## src/rtl/tpu_c_drain_pkg.sv

```systemverilog
`default_nettype none
// +----------------------------------------------------------------------------+
// | Package     : tpu_pkg                                                      |
// | Description : Shared defaults and types for the TPU C-matrix drain path.   |
// |               Holds the array/word geometry defaults, the drain FSM state  |
// |               type and a small width helper used by the drain modules.     |
// | Revision    : 1.0 - initial release                                        |
// +----------------------------------------------------------------------------+
package tpu_pkg;

  localparam int DIM_DFLT        = 8;   // systolic array dimension
  localparam int BITS_C_DFLT     = 16;  // accumulator element width
  localparam int DATAW_DFLT      = 64;  // host word width
  localparam int FIFO_DEPTH_DFLT = 4;   // output buffer depth in words

  typedef enum logic [1:0] {
    ST_IDLE  = 2'd0,
    ST_LOAD  = 2'd1,
    ST_PUSH  = 2'd2,
    ST_FLUSH = 2'd3
  } drain_state_t;

  // Index width that never collapses to zero bits for tiny ranges.
  function automatic int clog2_min1(input int n);
    return (n > 1) ? $clog2(n) : 1;
  endfunction

endpackage
`default_nettype wire

```

## src/rtl/tpu_c_drain_if.sv

```systemverilog
`default_nettype none
// +----------------------------------------------------------------------------+
// | Interface   : tpu_c_drain_if                                               |
// | Description : Valid/ready result stream from the C drain toward the host.  |
// |   out_data  : packed result word                                           |
// |   out_valid : out_data holds a word                                        |
// |   out_ready : host accepts the word (transfer on valid & ready at clk)     |
// |   out_last  : qualifies the final word of a matrix                         |
// |   master = drain side, slave = host side                                   |
// | Revision    : 1.0 - initial release                                        |
// +----------------------------------------------------------------------------+
interface tpu_c_drain_if
  import tpu_pkg::*;
#(
  parameter int DATAW = DATAW_DFLT
);

  logic [DATAW-1:0] out_data;
  logic             out_valid;
  logic             out_ready;
  logic             out_last;

  modport master (
    output out_data,
    output out_valid,
    output out_last,
    input  out_ready
  );

  modport slave (
    input  out_data,
    input  out_valid,
    input  out_last,
    output out_ready
  );

endinterface
`default_nettype wire

```

## src/rtl/tpu_c_drain_fifo.sv

```systemverilog
`default_nettype none
// +----------------------------------------------------------------------------+
// | Module      : tpu_word_fifo                                                |
// | Description : Registered show-ahead synchronous FIFO. A word written at    |
// |               edge t is visible on pop_data_o from cycle t+1. Pushes are   |
// |               refused when full even if a pop happens in the same cycle.   |
// |   clk, rst_n  : clock, asynchronous active-low reset (pointers/count only) |
// |   push_i      : write push_data_i (ignored when full)                      |
// |   pop_i       : retire the head word (ignored when empty)                  |
// |   pop_data_o  : head word                                                  |
// |   count_o     : words held; full_o / empty_o status flags                  |
// | Revision    : 1.0 - initial release                                        |
// +----------------------------------------------------------------------------+
module tpu_word_fifo
  import tpu_pkg::*;
#(
  parameter int WIDTH = DATAW_DFLT + 1,
  parameter int DEPTH = FIFO_DEPTH_DFLT
) (
  input  logic                       clk,
  input  logic                       rst_n,
  input  logic                       push_i,
  input  logic [WIDTH-1:0]           push_data_i,
  input  logic                       pop_i,
  output logic [WIDTH-1:0]           pop_data_o,
  output logic [$clog2(DEPTH+1)-1:0] count_o,
  output logic                       full_o,
  output logic                       empty_o
);

  localparam int PW = clog2_min1(DEPTH);
  localparam int CW = $clog2(DEPTH + 1);

  logic [WIDTH-1:0] mem_q [DEPTH];
  logic [PW-1:0]    wr_ptr_q;
  logic [PW-1:0]    rd_ptr_q;
  logic [CW-1:0]    count_q;
  logic             w_push;
  logic             w_pop;

  // Wrapping increment that also works for non power-of-two depths.
  function automatic logic [PW-1:0] ptr_inc(input logic [PW-1:0] p);
    return (p == PW'(DEPTH - 1)) ? '0 : p + PW'(1);
  endfunction

  assign full_o     = (count_q == CW'(DEPTH));
  assign empty_o    = (count_q == '0);
  assign count_o    = count_q;
  assign w_push     = push_i & ~full_o;
  assign w_pop      = pop_i & ~empty_o;
  assign pop_data_o = mem_q[rd_ptr_q];

  // Storage carries no reset; only the bookkeeping below does.
  always_ff @(posedge clk) begin
    if (w_push) begin
      mem_q[wr_ptr_q] <= push_data_i;
    end
  end

  always_ff @(posedge clk or negedge rst_n) begin
    if (!rst_n) begin
      wr_ptr_q <= '0;
      rd_ptr_q <= '0;
      count_q  <= '0;
    end else begin
      if (w_push) begin
        wr_ptr_q <= ptr_inc(wr_ptr_q);
      end
      if (w_pop) begin
        rd_ptr_q <= ptr_inc(rd_ptr_q);
      end
      case ({w_push, w_pop})
        2'b10:   count_q <= count_q + CW'(1);
        2'b01:   count_q <= count_q - CW'(1);
        default: count_q <= count_q;
      endcase
    end
  end

endmodule
`default_nettype wire

```

## src/rtl/tpu_c_drain.sv

```systemverilog
`default_nettype none
// +----------------------------------------------------------------------------+
// | Module      : tpu_c_drain                                                  |
// | Description : Unloads the systolic array's C matrix row by row, packs each |
// |               row into DATAW-bit words (lowest element in the low bits)    |
// |               and streams them to the host through a small FIFO, tagging   |
// |               the final word with out_last and pulsing done afterwards.    |
// |   clk, rst_n : clock, asynchronous active-low reset                        |
// |   start_i    : one-cycle unload request (ignored while busy / in done)     |
// |   crow_o     : row select toward the array's C read port                   |
// |   cout_i     : selected C row, combinationally valid                       |
// |   busy_o     : unload in progress                                          |
// |   done_o     : one-cycle pulse after the last word transfers               |
// |   out_if     : valid/ready result stream (master side)                     |
// | Revision    : 1.0 - initial release                                        |
// +----------------------------------------------------------------------------+
module tpu_c_drain
  import tpu_pkg::*;
#(
  parameter int BITS_C     = BITS_C_DFLT,
  parameter int DIM        = DIM_DFLT,
  parameter int DATAW      = DATAW_DFLT,
  parameter int FIFO_DEPTH = FIFO_DEPTH_DFLT
) (
  input  logic                    clk,
  input  logic                    rst_n,
  input  logic                    start_i,
  output logic [$clog2(DIM)-1:0]  crow_o,
  input  logic [BITS_C-1:0]       cout_i [DIM],
  output logic                    busy_o,
  output logic                    done_o,
  tpu_c_drain_if.master           out_if
);

  localparam int WPR = DIM * BITS_C / DATAW;   // words per row
  localparam int RW  = $clog2(DIM);
  localparam int WW  = clog2_min1(WPR);
  localparam int CW  = $clog2(FIFO_DEPTH + 1);

  drain_state_t      state_q;
  logic [RW-1:0]     row_q;
  logic [WW-1:0]     word_q;
  logic              busy_q;
  logic              done_q;
  logic [BITS_C-1:0] rowreg_q [DIM];

  logic [DIM*BITS_C-1:0] w_row_flat;
  logic [DATAW-1:0]      w_words [WPR];
  logic                  w_last_tag;
  logic                  w_push;
  logic                  w_pop;
  logic                  w_full;
  logic                  w_empty;
  logic [CW-1:0]         w_count;
  logic [DATAW:0]        w_fifo_head;

  // Flatten the captured row so element i sits at bits [i*BITS_C +: BITS_C].
  for (genvar i = 0; i < DIM; i++) begin : g_flat
    assign w_row_flat[i*BITS_C +: BITS_C] = rowreg_q[i];
  end

  for (genvar w = 0; w < WPR; w++) begin : g_words
    assign w_words[w] = w_row_flat[w*DATAW +: DATAW];
  end

  assign w_last_tag = (row_q == RW'(DIM - 1)) && (word_q == WW'(WPR - 1));
  assign w_push     = (state_q == ST_PUSH) && !w_full;
  assign w_pop      = out_if.out_valid && out_if.out_ready;

  tpu_word_fifo #(
    .WIDTH (DATAW + 1),
    .DEPTH (FIFO_DEPTH)
  ) u_fifo (
    .clk         (clk),
    .rst_n       (rst_n),
    .push_i      (w_push),
    .push_data_i ({w_last_tag, w_words[word_q]}),
    .pop_i       (w_pop),
    .pop_data_o  (w_fifo_head),
    .count_o     (w_count),
    .full_o      (w_full),
    .empty_o     (w_empty)
  );

  assign out_if.out_valid = (w_count != '0);
  assign out_if.out_data  = w_fifo_head[DATAW-1:0];
  // Storage is not reset, so the tag is masked while nothing is presented.
  assign out_if.out_last  = w_fifo_head[DATAW] & ~w_empty;

  assign crow_o = row_q;
  assign busy_o = busy_q;
  assign done_o = done_q;

  // Row register: captures the array row while crow_o points at it.
  always_ff @(posedge clk) begin
    if (state_q == ST_LOAD) begin
      rowreg_q <= cout_i;
    end
  end

  always_ff @(posedge clk or negedge rst_n) begin
    if (!rst_n) begin
      state_q <= ST_IDLE;
      row_q   <= '0;
      word_q  <= '0;
      busy_q  <= 1'b0;
      done_q  <= 1'b0;
    end else begin
      done_q <= 1'b0;
      case (state_q)
        ST_IDLE: begin
          // The done cycle is already IDLE; a start there must not retrigger.
          if (start_i && !done_q) begin
            state_q <= ST_LOAD;
            row_q   <= '0;
            busy_q  <= 1'b1;
          end
        end
        ST_LOAD: begin
          state_q <= ST_PUSH;
          word_q  <= '0;
        end
        ST_PUSH: begin
          if (!w_full) begin
            if (word_q == WW'(WPR - 1)) begin
              if (row_q == RW'(DIM - 1)) begin
                state_q <= ST_FLUSH;
              end else begin
                row_q   <= row_q + RW'(1);
                state_q <= ST_LOAD;
              end
            end else begin
              word_q <= word_q + WW'(1);
            end
          end
        end
        ST_FLUSH: begin
          if (w_pop && out_if.out_last) begin
            state_q <= ST_IDLE;
            row_q   <= '0;
            word_q  <= '0;
            busy_q  <= 1'b0;
            done_q  <= 1'b1;
          end
        end
        default: begin
          state_q <= ST_IDLE;
          busy_q  <= 1'b0;
        end
      endcase
    end
  end

endmodule
`default_nettype wire

```

## src/flat_wrapper.sv

```systemverilog
// flat-port wrapper written by rule: the top's interface ports become plain ports
module tpu_c_drain_flat import tpu_pkg::*;
#(
  parameter int BITS_C     = BITS_C_DFLT,
  parameter int DIM        = DIM_DFLT,
  parameter int DATAW      = DATAW_DFLT,
  parameter int FIFO_DEPTH = FIFO_DEPTH_DFLT
)
  (clk, rst_n, start_i, crow_o, cout_i, busy_o, done_o, out_if_out_data, out_if_out_valid, out_if_out_last, out_if_out_ready);
  tpu_c_drain_if #(.DATAW(DATAW)) out_if_i ();
  input  logic clk;
  input  logic rst_n;
  input  logic start_i;
  output logic [$clog2(DIM)-1:0] crow_o;
  input  logic [BITS_C-1:0] cout_i[DIM];
  output logic busy_o;
  output logic done_o;
  output wire logic [$bits(out_if_i.out_data)-1:0] out_if_out_data;
  output wire logic [$bits(out_if_i.out_valid)-1:0] out_if_out_valid;
  output wire logic [$bits(out_if_i.out_last)-1:0] out_if_out_last;
  input wire logic [$bits(out_if_i.out_ready)-1:0] out_if_out_ready;
  assign out_if_out_data = out_if_i.out_data;
  assign out_if_out_valid = out_if_i.out_valid;
  assign out_if_out_last = out_if_i.out_last;
  assign out_if_i.out_ready = out_if_out_ready;
  tpu_c_drain #(.BITS_C(BITS_C), .DIM(DIM), .DATAW(DATAW), .FIFO_DEPTH(FIFO_DEPTH)) u_core (.clk(clk), .rst_n(rst_n), .start_i(start_i), .crow_o(crow_o), .cout_i(cout_i), .busy_o(busy_o), .done_o(done_o), .out_if(out_if_i));
endmodule
```

## config.mk

```make
export PLATFORM = asap7
export DESIGN_NAME = tpu_c_drain_flat
export DESIGN_NICKNAME = d
export VERILOG_FILES = /design/src/rtl/tpu_c_drain_pkg.sv /design/src/rtl/tpu_c_drain_if.sv /design/src/rtl/tpu_c_drain_fifo.sv /design/src/rtl/tpu_c_drain.sv /design/src/flat_wrapper.sv
export SDC_FILE = /design/constraint.sdc
export NUM_CORES = 1
export LEC_CHECK = 0
export BUFFER_PORTS_ARGS = -buffer_cell BUFx2_ASAP7_75t_R
export CORE_ASPECT_RATIO = 2
export CORE_MARGIN = 2
export CORE_UTILIZATION = 50
export CORNER = TC
export CTS_BUF_LIST = BUFx4_ASAP7_75t_R BUFx8_ASAP7_75t_R
export CTS_CLUSTER_SIZE = 16
export DETAILED_ROUTE_END_ITERATION = 12
export GPL_TIMING_DRIVEN = 0
export PLACE_DENSITY = 0.71
export SLEW_MARGIN = 0
export SYNTH_ARGS = -nofsm -noshare
export SYNTH_HDL_FRONTEND = slang
export SYNTH_SLANG_ARGS = --single-unit
```

## constraint.sdc

```tcl
# times in ps, capacitances in fF
create_clock -name clk -period 320 [get_ports clk]
set_input_delay 16 -clock clk [delete_from_list [all_inputs] [get_ports clk]]
set_output_delay 16 -clock clk [all_outputs]
set_load 3 [all_outputs]
```

### Word-level counts from Yosys, hierarchy flattened

Memory sizes are Yosys's and may differ from the RTL's.
Cells that the tools add are included.

* add/sub/neg operators: 6
* order comparisons: 1
* equal/unequal tests: 14
* multiplexer cells: 28
* bitwise operators: 6
* reductions and logical operators: 18

Operators with widths (count)
* $mux W64: 3
* $mux W3: 5
* $mux W2: 7
* $eq A2 B2 Y1 const B: 5
* $pmux W3 S3: 1
* $reduce_bool A3 Y1: 3
* $mux W1: 8
* $pmux W2 S4: 1
* $add A3 B1 Y3 const B: 2
* $eq A3 B3 Y1 const B: 2
* $ne A2 B1 Y1 const B: 3
* $pmux W3 S2: 1
* $reduce_and A3 Y1: 2
* $reduce_and A6 Y1: 1
* $logic_and A1 B1 Y1: 5
* $add A2 B1 Y2 const B: 2
* $eq A2 B1 Y1 const B: 2
* $ne A2 B2 Y1 const B: 2
* $reduce_and A4 Y1: 1
* $reduce_bool A2 Y1: 2
* $and A1 B1 Y1: 3
* $logic_not A3 Y1: 1
* $pmux W1 S3: 1
* $sub A3 B1 Y3 const B: 1
* other kinds (7): 9

* register bits: 143
* RAM bits: 260
* input bits: 132
* word-level logic and storage cells: 90
* memories kept: 1

Memories
* u_core.u_fifo.mem_q: words 4, width 65, rd ports 1, clocked after Yosys merged registers in 0, write ports 1, RTL line tpu_c_drain_fifo.sv:34 `logic [WIDTH-1:0] mem_q [DEPTH];`

### Longest topological paths before layout

Gate-level depths: netlist (run 1).

* word-level depth: 6
* depth in mapped cells: 9

### Cells and area by module

Synthesis (run 1) repeated with hierarchy kept, for this count alone.

* cell total of the unflattened synthesis: 2078
* area, all modules: 263.461 um^2

By module, submodules not included
* tpu_word_fifo: instances 1, cells an instance 1394, area each 177.001 um^2, sequential area each 78.470 um^2
* tpu_c_drain: instances 1, cells an instance 684, area each 86.459 um^2, sequential area each 40.357 um^2

### Worst setup path after synthesis (run 1)

No wires, ideal clock.

* kind: flip-flop to flip-flop
* from: register u_core.u_fifo.count_q[0] (netlist: u_core.u_fifo.count_o[0])
* to: memory u_core.u_fifo.mem_q[3][56] in the netlist's numbering
* arrival time: 267.2 ps
* data required time: 300.1 ps
* setup slack: 32.9 ps
* cell stages (with the launch flop): 9
* path buffers: 4
* cell sequence: DFFASRHQNx1 > NAND2x2 > OA211x2 > BUFx6f > AND3x1 > BUFx6f > BUFx12f > BUFx3 > AO21x1

* longest elaborated chain between the ends: 6

Ends and longest elaborated chain
* from (decl): RTL line tpu_c_drain_fifo.sv:37 `logic [CW-1:0] count_q;`
* from (signal assigned): RTL line tpu_c_drain_fifo.sv:73 `2'b10: count_q <= count_q + CW'(1);`
* from (signal assigned): RTL line tpu_c_drain_fifo.sv:74 `2'b01: count_q <= count_q - CW'(1);`
* from (signal assigned): RTL line tpu_c_drain_fifo.sv:75 `default: count_q <= count_q;`
* $eq A3 B3 Y1 (*): RTL line tpu_c_drain_fifo.sv:46 `assign full_o = (count_q == CW'(DEPTH));`
* $logic_not A1 Y1: RTL line tpu_c_drain.sv:67 `assign w_push = (state_q == ST_PUSH) && !w_full;`
* $logic_and A1 B1 Y1: RTL line tpu_c_drain.sv:67
* $and A1 B1 Y1 (*): RTL line tpu_c_drain_fifo.sv:49 `assign w_push = push_i & ~full_o;`
* $mux W1 (*): RTL line tpu_c_drain_fifo.sv:55 `if (w_push) begin`
* $mux W1 (not written as such) (*): RTL line tpu_c_drain_fifo.sv:56 `mem_q[wr_ptr_q] <= push_data_i;`
* to (decl): RTL line tpu_c_drain_fifo.sv:34

Mark *: on every way between the ends. The rest lies on a longest branch, timed or not.

### Worst setup path in the final report (run 1)

* from: register u_core.u_fifo.rd_ptr_q[0]
* to: output out_if_out_data[22]

* longest elaborated chain between the ends: 1

Ends and longest elaborated chain
* from (decl): RTL line tpu_c_drain_fifo.sv:36 `logic [PW-1:0] rd_ptr_q;`
* from (signal assigned): RTL line tpu_c_drain_fifo.sv:70 `rd_ptr_q <= ptr_inc(rd_ptr_q);`
* $mem_v2 Z4 W65
* to (decl): RTL line flat_wrapper.sv:18 `output wire logic [$bits(out_if_i.out_data)-1:0] out_if_out_data;`

Every way passes these cells.

==> results of run 1 <==
worst register-to-register path: stages, from the launching register on:
cell	delay (ps)
DFFASRHQNx1	77
NAND2x2	26
OA211x2	32
BUFx6f	21
NAND3x1	20
BUFx4f	34
BUFx3	43
NAND2x1	21
OA21x2	23
report_power, final:
| part | switching, mW | total [mW] | leakage [nW] | internal (mW) |
|---|---|---|---|---|
| clock network | 0.529 | 1.16 | 14.8 | 0.635 |
| registers | 0.509 | 3.38 | 91.1 | 2.87 |
| logic | 2.56 | 5.13 | 172 | 2.56 |
| total | 3.60 | 9.67 | 278 | 6.07 |
cells in the mapped netlist, types with 4 or more instances:
library cell and n:
AO21x1 390, DFFHQNx1 388, NAND2x1 267, NOR2x1 261, INVx1 211, OA21x2 198
BUFx2 113, OA211x2 70, AND3x1 68, BUFx3 30, DFFASRHQNx1 15, AND2x2 6
BUFx6f 6, XNOR2x2 6, BUFx12f 4
metal layers:
| metal | vias up | part of all wire, % | global-route usage, % |
|---|---|---|---|
| M5 | 0 | 2.8 | 2.396 |
| M4 | 132 | 9.5 | 2.520 |
| M2 | 11230 | 34 | 22.68 |
| M6 | 0 | 0 | 0 |
| M7 | - | 0 | 0 |
| M3 | 1184 | 53 | 25.69 |
| M1 | 8103 | - | - |
metrics by stage:
stage,instance area (µm²),instances,setup TNS (ps)
after detailed placement,282.2,2510,-221.7
after CTS,330.0,3045,-1485
final,330.8,3049,-1174
after global placement,282.2,2510,-178.0
after global routing,330.8,3049,-1940
after floorplan,260.6,2072,0
cell usage in the layout, fill, tap and decap left out, drive strengths merged:
cell type and n:
BUF 885, AO21 390, DFFHQN 388, NAND2 268
NOR2 261, INV 221, OA21 198, OA211 70
AND3 69, DFFASRHQN 15, TIEHI 15, AND2 6
XNOR2 6, NAND3 3, OR4 3, OR2 3
OR3 2, AO221 2, OAI21 2, OR5 1
OA222 1, AND4 1, AND5 1, AOI21 1
AOI211 1
how the worst max path moves through the flow:
stage | slack (ps) | depth (start not counted) | end | start
after CTS | -27 | 7 | out_if_out_data[41] | u_core.u_fifo.rd_ptr_q[0]
final | -25 | 6 | out_if_out_data[22] | u_core.u_fifo.rd_ptr_q[0]
after global placement | -8 | 7 | u_core.rowreg_q[78] | u_core.state_q[0]
after global routing | -36 | 6 | out_if_out_data[39] | u_core.u_fifo.rd_ptr_q[0]
after detailed placement | -8 | 7 | u_core.rowreg_q[78] | u_core.state_q[0]
after floorplan | 33 | 8 | u_core.u_fifo.mem_q[3][56] | u_core.u_fifo.count_o[0]
cells by family after synthesis:
| group | synth area share, % |
|---|---|
| xor+xnor | 0.3701 |
| flops | 45.70 |
| compound gates | 24.41 |
| other cells | 0.01682 |
| simple gates | 20.99 |
| buf+inv | 8.512 |
registers in the layout (all words and copies together) (netlist names), 2 cells and up:
name / count
u_core.u_fifo.mem_q: 260
u_core.crow_o: 3
u_core.u_fifo.rd_ptr_q: 2
u_core.rowreg_q: 128
u_core.u_fifo.count_o: 3
u_core.u_fifo.wr_ptr_q: 2
u_core.state_q: 2
final cells by class:
cell class | count | share of cell area (%)
Tap cell | 236 | 2.080
Multi-Input combinational cell | 1289 | 35.98
Sequential cell | 403 | 35.92
Tie cell | 15 | 0.1983
Clock buffer | 65 | 3.173
Clock inverter | 10 | 0.2071
Timing Repair Buffer | 666 | 14.98
Inverter | 211 | 2.794
Buffer | 154 | 4.672
timing repair:
| action | in CTS | in global routing |
|---|---|---|
| endpoints found under the hold margin | 150 | 1 |
| setup buffers | 4 | 3 |
| endpoints found under the setup margin | 112 | 208 |
| hold buffers | 454 | 1 |
| gates resized for setup | 108 | 17 |
| cloned | 2 | 0 |
==> summary.txt, run 1 <==
Antenna-violating nets left -> 0
H-tree levels -> 2
Slew Viols, Final -> 0
Routed length on M4 -> 655 µm
Sequential area share after synthesis -> 45.70%
R2r setup slk -> 8 ps
HP Class -> primary input to register
Cts bufs inserted -> 44
Reg clk slew, reported paths -> 16 ps
Synth area leader -> DFFHQNx1
Worst Min Path Start -> cout_i[97]
Critical Path Slowest Stage Cell -> DFFASRHQNx1
Clk buf depth -> 3
Area grow syn2layout -> 27.22%
CTS tree -> built
Slew margin rel. -> 77.07%
CTS Root Cell -> BUFx8
Die Ht -> 36.25 µm
Largest net degree at the start of global routing -> 16
Vias post-DR -> 20650
Routed WL per cell -> 2.271 µm
Power per Cell Area -> 29230 nW/µm²
Vias in the first global route -> 19670
RSZ-0062 raised after global routing -> true
Worst setup EP type -> primary output
Netlist cell types -> 31
Global-route wire length before repair -> 10560 µm
FP Rows -> 118
Period minus WS final -> 344.8 ps
# clock sinks -> 403
Crit start category -> register
Starting Density -> 50.89%
Total die area -> 729.5 µm²
Pre-antenna DRT Iters -> 4
WS Path Type -> register to primary output
Maxcap violations -> 0
DR vias/cell -> 6.773
Antenna diodes -> 0
Final Util -> 64.74%
Register area -> 118.8 µm²
Routed WL -> 6925 µm
Final setup vio count -> 65
Routed M2 length -> 2373 µm
Synth Register Bits -> 403
Mapped Area -> 260.0 µm²
Synth top area cells -> DFFHQNx1 44%, AO21x1 13%, NAND2x1 9.0%
Top FF cell, synth -> DFFHQNx1
Mean area per synthesized cell -> 0.1263 µm²
Worst setup margin -> -24.85 ps
CP cell instances -> BUFx6f > BUFx12f > BUFx4f > OA211x2 > AO21x1 > BUFx2
Gate count of the mapped netlist -> 2058
Residual DRC -> 0
Share of the synthesized area in the top cell type -> 43.51%
IO buf count -> 202
CP Data Arrival Time -> 329 ps
Die X -> 20.13 µm
Status -> finished with violations
Worst path bufs/invs -> 4
Min-Delay Endpoint -> u_core.rowreg_q[97]
Worst r2r dst -> u_core.u_fifo.mem_q[1][42]
CORE AREA -> 511.0 µm²
Share of layout cells above drive strength 1 -> 42.02%
CP Max Fanout -> 10
CP max stage delay -> 66 ps
Worst slack at placement -> -8.445 ps
1st-iter DRT viols -> 427
Routed wl M3 -> 3704 µm
Clock skew -> 6.251 ps
Violated checks -> negative setup slack
Slew at the pin with the worst max-slew slack -> 73.37 ps
Cell depth of the worst hold path -> 5
Tot Pwr -> 9.670 mW
WHS -> 6.946 ps
Crit-path leading delay family -> buffers and inverters
Hold Fails Final Rpt -> 0
GRT Util Overall -> 11.12%
Fmax -> 2900 MHz
Final net count -> 2916
Critical R2R Launch -> u_core.u_fifo.count_o[1]
R2R cell count -> 8
Post-DP HPWL -> 4718 µm
Synth Warn # -> 1
Worst endpoint required time -> 304 ps
Fraction of registers with async set/reset -> 3.722%
FILL cells -> 2505
GRT overflow -> 0
Final Cycle Share -> 107.8%
Max VDD drop -> 0.01452 V
I/O pin total -> 203
Multi-input logic area -> 119.0 µm²
Clock Latency Late Sink -> 87 ps
Lkg Pwr -> 277.8 nW
Final GP Congestion -> 0.5801
(Power assumes the default switching activity.)
==> run 2: changes to the inputs <==
==> constraint.sdc (replaced) <==
# times in ps, capacitances in fF
create_clock -name clk -period 320 [get_ports clk]
set_input_delay 64 -clock clk [delete_from_list [all_inputs] [get_ports clk]]
set_output_delay 64 -clock clk [all_outputs]
set_load 3 [all_outputs]
==> run 2 against run 1 <==
Effect of this change:
- the run still ends with negative setup slack unresolved
- global-route usage fell by 0.93 points
- combinational power fell by 3%
- clock power barely moved
- maximum frequency fell by 12%
- final cell count fell by 13%
- largest cell class unchanged
==> summary.txt, run 2 (synthesis results as in run 1) <==
Status -> finished with violations
Violated checks -> negative setup slack
Placed cells -> 2510
Switching pwr -> 3.525 mW
H-tree levels -> 2
Clock skew -> 5.744 ps
Most common cell after layout, fill and taps aside -> AO21x1
Power per Cell Area -> 31360 nW/µm²
Logic pwr share -> 52.2%
Worst setup margin -> -71.44 ps
Most frequent CP cell -> BUFx12f
CTS tree -> built
Starting Density -> 50.89%
Global-route wire length before repair -> 9619 µm
I/O pin total -> 203
FP Rows -> 118
Post-DP HPWL -> 4718 µm
P_int -> 5.976 mW
Worst Min Path Start -> cout_i[31]
RSZ-0062 raised after global routing -> true
R2R cell count -> 8
Clock network power share -> 12.2%
Final Util -> 59.30%
1st-iter DRT viols -> 336
Fmax -> 2555 MHz
Most frequent cells in the layout -> 390 x AO21x1, 388 x DFFHQNx1, 306 x BUFx2, 267 x NAND2x1, 261 x NOR2x1
Multi-input logic area -> 119.0 µm²
Critical R2R Launch -> u_core.u_fifo.count_o[1]
HP Class -> primary input to register
Die Ht -> 36.25 µm
IO buf count -> 202
FILL cells -> 2698
Antenna-violating nets left -> 0
Clock Latency Late Sink -> 87 ps
Worst r2r dst -> u_core.u_fifo.mem_q[1][42]
Crit start category -> register
Worst slack at placement -> -51.89 ps
Max VDD drop -> 0.01379 V
Finished Layout Cells -> 2661
Reg clk slew, reported paths -> 16 ps
Clk buf depth -> 3
Slew at the pin with the worst max-slew slack -> 73.74 ps
CP Max Fanout -> 8
CTS Root Cell -> BUFx8
Worst setup EP type -> primary output
Final GP Congestion -> 0.5801
CP cell instances -> BUFx6f > BUFx12f > BUFx12f > NAND2x1 > OA211x2 > AO21x1 > BUFx3
Total die area -> 729.5 µm²
CP Data Arrival Time -> 327 ps
Number of flip-flops in the largest register -> 260
Die X -> 20.13 µm
Register area -> 118.8 µm²
CORE AREA -> 511.0 µm²
Antenna diodes -> 0
Fin Setup TNS -> -4227 ps
Cell area after layout -> 303.0 µm²
Routed length on M4 -> 626 µm
Period minus WS final -> 391.4 ps
Top flop regs -> u_core.u_fifo.mem_q x260, u_core.rowreg_q x128
GRT Util Overall -> 10.20%
Lkg Pwr -> 249.8 nW
Crit-path leading delay family -> buffers and inverters
Routed WL per cell -> 2.391 µm
Worst path bufs/invs -> 4
Share of layout cells above drive strength 1 -> 32.74%
R2r setup slk -> 8 ps
Cts bufs inserted -> 44
Routed M2 length -> 2231 µm
Final setup vio count -> 65
Hold Fails Final Rpt -> 0
Slew margin rel. -> 76.96%
WS Path Type -> register to primary output
Pre-antenna DRT Iters -> 4
Final Cycle Share -> 122.3%
Final net count -> 2528
Min-Delay Endpoint -> u_core.rowreg_q[31]
Slew Viols, Final -> 0
Vias in the first global route -> 17490
Residual DRC -> 0
Placed Area -> 282.2 µm²
Routed wl M3 -> 3336 µm
GRT overflow -> 0
Worst endpoint required time -> 256 ps
Vias post-DR -> 18520
Biggest register -> u_core.u_fifo.mem_q
# clock sinks -> 403
Switching Share -> 37.10%
CP max stage delay -> 64 ps
Routed WL -> 6363 µm
Cell depth of the worst hold path -> 3
DR vias/cell -> 6.959
Register share of total power -> 35.5%
Maxcap violations -> 0
Critical Path Slowest Stage Cell -> DFFASRHQNx1
Area grow syn2layout -> 16.52%
Largest net degree at the start of global routing -> 16
run 2: how the worst max path moves through the flow:
stage                                          from                   to  slack (ps)  depth (start not counted)
final                     u_core.u_fifo.rd_ptr_q[0]  out_if_out_data[41]         -71                          7
after detailed placement  u_core.u_fifo.rd_ptr_q[0]  out_if_out_data[41]         -52                          7
after global placement    u_core.u_fifo.rd_ptr_q[0]  out_if_out_data[41]         -49                          7
after CTS                 u_core.u_fifo.rd_ptr_q[0]  out_if_out_data[41]         -75                          7
after floorplan           u_core.u_fifo.rd_ptr_q[0]  out_if_out_data[38]          13                          6
after global routing      u_core.u_fifo.rd_ptr_q[0]  out_if_out_data[51]         -82                          7
run 2: through the flow:
stage / hold slack, ps / total power, mW
global placement: 63.16 / 8.096
global route: 2.975 / 9.829
floorplan: 42.84 / 7.237
detailed placement: 63.73 / 8.151
CTS: 4.511 / 9.479
finish: 10.53 / 9.501
run 2: cell type report:
class / count / share of cell area, %
flip-flops and latches: 403 / 39.22
repair buffers: 278 / 7.045
well taps: 236 / 2.271
multi-input cells: 1289 / 39.28
inverters: 211 / 3.051
clock inverters: 10 / 0.2262
tie cells: 15 / 0.2165
clock buffers: 65 / 3.465
plain buffers: 154 / 5.226
run 2: power groups by stage:
stage	sequential, mW	combinational (mW)	clock [mW]
2_1_floorplan	3.38	3.85	0
3_3_place_gp	3.42	4.68	0
3_5_place_dp	3.43	4.72	0
4_1_cts	3.38	4.93	1.17
5_1_grt	3.42	5.20	1.21
6_report	3.38	4.96	1.16
run 2: metal layers:
layer | part of all wire [%] | GRT usage [%]
M6 | 0 | 0
M7 | 0 | 0
M3 | 52 | 23.01
M2 | 35 | 20.96
M4 | 9.8 | 2.801
M5 | 2.7 | 2.224
run 2: worst reg2reg max path: cells and delay by family, from the launching register on:
| kind | cells | stage delay (ps) |
|---|---|---|
| DFF | 1 | 78 |
| buffers and inverters | 3 | 99 |
| AOI/OAI and AO/OA | 2 | 54 |
| and+or+nand+nor | 3 | 67 |
run 2: repair_timing:
| item | CTS | global route |
|---|---|---|
| setup endpoints to repair | 112 | 204 |
| cloned | 2 | 0 |
| setup buffers | 4 | 4 |
| gates resized for setup | 108 | 30 |
| hold endpoints to repair | 79 | 0 |
| pin swaps | 0 | 1 |
| hold buffers | 66 | 0 |
==> run 3: changes to the inputs <==
- ABC_AREA: default -> 1
==> run 3 against run 2 <==
Effect of this change:
- the run still ends with negative setup slack unresolved
- sequential power increased by 5%
- clock power barely moved
- flip-flop and latch count did not move
- synthesized cell count down 8.1%
- largest power group unchanged
- final area grew 3.5%
- first-iteration DRC count shrank 21%
- worst hold slack got worse by 5.7 ps
- critical endpoint unchanged
- register-to-register slack got worse by 33 ps
- combinational power grew 8.1%
- critical path type unchanged
==> summary.txt, run 3 <==
Status -> finished with violations
Violated checks -> negative setup slack
Synth area leader -> DFFHQNx1
Slew Viols, Final -> 0
Critical R2R Launch -> u_core.u_fifo.count_o[1]
Number of flip-flops in the largest register -> 260
Total die area -> 720.2 µm²
Worst setup margin -> -62.76 ps
Clk buf depth -> 3
Period minus WS final -> 382.8 ps
Lkg Pwr -> 276.8 nW
Cts bufs inserted -> 44
Synth Register Bits -> 403
GRT Util Overall -> 10.20%
R2R cell count -> 10
Post-synth top cells -> 406 x AO21x1, 388 x DFFHQNx1, 331 x NAND2x1
Vias in the first global route -> 17070
Largest net degree at the start of global routing -> 16
Share of layout cells above drive strength 1 -> 40.38%
GRT overflow -> 0
Worst r2r dst -> u_core.u_fifo.mem_q[2][21]
Final GP Congestion -> 0.5969
Crit path from -> u_core.u_fifo.rd_ptr_q[0]
Maxcap violations -> 0
IO buf count -> 202
Fraction of registers with async set/reset -> 3.722%
Switching pwr -> 3.666 mW
Most frequent cells in the layout -> 406 x AO21x1, 388 x DFFHQNx1, 317 x BUFx2, 300 x NAND2x1, 258 x OA21x2
Worst endpoint required time -> 256 ps
Post-DP HPWL -> 4689 µm
Max VDD drop -> 0.01341 V
Sequential area share after synthesis -> 46.39%
Top flop regs -> u_core.u_fifo.mem_q x260, u_core.rowreg_q x128
Worst setup EP type -> primary output
Worst slack at placement -> -44.42 ps
HP Class -> primary input to register
Logic pwr share -> 53.3%
Antenna diodes -> 0
CP Max Fanout -> 12
Most common cell after layout, fill and taps aside -> AO21x1
Tot Pwr -> 10.05 mW
Fmax -> 2613 MHz
Routed WL -> 6507 µm
Mean area per synthesized cell -> 0.1354 µm²
Synth top area cells -> DFFHQNx1 44%, AO21x1 14%, NAND2x1 11%
Global-route wire length before repair -> 9553 µm
Reg clk slew, reported paths -> 17 ps
Final setup vio count -> 190
Vias post-DR -> 18240
Gate count of the mapped netlist -> 1891
Residual DRC -> 0
Hold Fails Final Rpt -> 0
Die X -> 20.00 µm
Routed WL per cell -> 2.513 µm
Final net count -> 2459
Slew margin rel. -> 56.65%
Biggest register -> u_core.u_fifo.mem_q
Pre-antenna DRT Iters -> 4
Clock skew -> 6.375 ps
Clock Latency Late Sink -> 86 ps
H-tree levels -> 2
Register share of total power -> 35.2%
DR vias/cell -> 7.046
1st-iter DRT viols -> 264
Die Ht -> 36.01 µm
Crit start category -> register
Top-count cell post-synth -> AO21x1
Starting Density -> 50.90%
WS Path Type -> register to primary output
# clock sinks -> 403
P_int -> 6.387 mW
CP Data Arrival Time -> 319 ps
Power per Cell Area -> 32070 nW/µm²
Top FF cell, synth -> DFFHQNx1
I/O pin total -> 203
Critical Path End -> out_if_out_data[41]
FP Rows -> 117
Mapped Area -> 256.1 µm²
Clock network power share -> 11.5%
Antenna-violating nets left -> 0
CORE AREA -> 503.2 µm²
Slew at the pin with the worst max-slew slack -> 138.7 ps
R2r setup slk -> -25 ps
Final Cycle Share -> 119.6%
Synth Warn # -> 1
Area grow syn2layout -> 22.40%
RSZ-0062 raised after global routing -> true
CTS tree -> built
Share of the synthesized area in the top cell type -> 44.17%
CTS Root Cell -> BUFx8
Netlist cell types -> 28
Switching Share -> 36.47%
run 3: critical path: stages, from the launching register on:
cell and delay [ps]:
DFFASRHQNx1 61, BUFx6f 26, BUFx12f 23, BUFx12f 24, AO21x1 20, AO21x1 24
NAND2x1 20, BUFx3 25
run 3: cell type report:
| cell class | count | area (µm²) |
|---|---|---|
| fill | 2479 | 189.7 |
| multi-input combinational | 1302 | 122.6 |
| sequential | 403 | 118.8 |
| timing repair buffer | 376 | 31.96 |
| buffer | 142 | 19.49 |
| clock buffer | 72 | 10.99 |
| tap | 234 | 6.823 |
| inverter | 43 | 2.012 |
| tie | 15 | 0.6561 |
| clock inverter | 2 | 0.1166 |
run 3: worst min path at each step:
stage / startpoint / slack [ps] / endpoint / cells past startpoint
2_1_floorplan: rst_n / 43 / u_core.busy_o / 0
3_3_place_gp: u_core.u_fifo.mem_q[1][64] / 56 / u_core.u_fifo.mem_q[1][64] / 1
3_5_place_dp: u_core.busy_o / 57 / u_core.busy_o / 1
4_1_cts: cout_i[87] / 0.7 / u_core.rowreg_q[87] / 2
5_1_grt: cout_i[59] / 0.2 / u_core.rowreg_q[59] / 2
6_report: cout_i[59] / 5 / u_core.rowreg_q[59] / 2
run 3: power groups by stage:
stage	registers (mW)	clock network [mW]	logic [mW]
floorplan	3.51	0	3.98
global placement	3.56	0	4.79
detailed placement	3.57	0	4.83
CTS	3.52	1.16	5.16
global route	3.58	1.21	5.59
finish	3.54	1.16	5.36
run 3: what timing repair did:
item                       4_1_cts  5_1_grt
gates resized for setup        169      124
hold buffers                   127        0
pin swaps                        8       16
setup endpoints to repair       66      213
setup buffers                    9       17
hold endpoints to repair       140        0
cloned                           4       17
run 3: stage by stage:
step	instances	instance area [µm²]	setup TNS (ps)	util [%]	hold slack, ps
floorplan	1905	256.7	0	-	42.84
global placement	2341	278.3	-2044	55.30	56.00
detailed placement	2341	278.3	-2188	55.30	56.94
CTS	2555	304.1	-3864	60.43	0.7065
global route	2589	313.5	-7624	62.30	0.1793
finish	2589	313.5	-5150	62.30	4.865
run 3: routing by layer:
layer / global-route usage [%] / routed length [µm]
M6: 0 / 0
M3: 23.13 / 3471
M2: 21.26 / 2261
M4: 2.906 / 637
M5: 1.741 / 136
M7: 0 / 0
run 3: cells by family (layout without fill, tap and decap cells):
kind of cell    count (synthesis)  in the layout  share of synthesized area [%]
simple gates                  564            564                          19.54
compound gates                733            733                          27.30
buf+inv                       185            635                          6.433
flops                         403            403                          46.39
other cells                     1             15                        0.01708
xor+xnor                        5              5                         0.3131
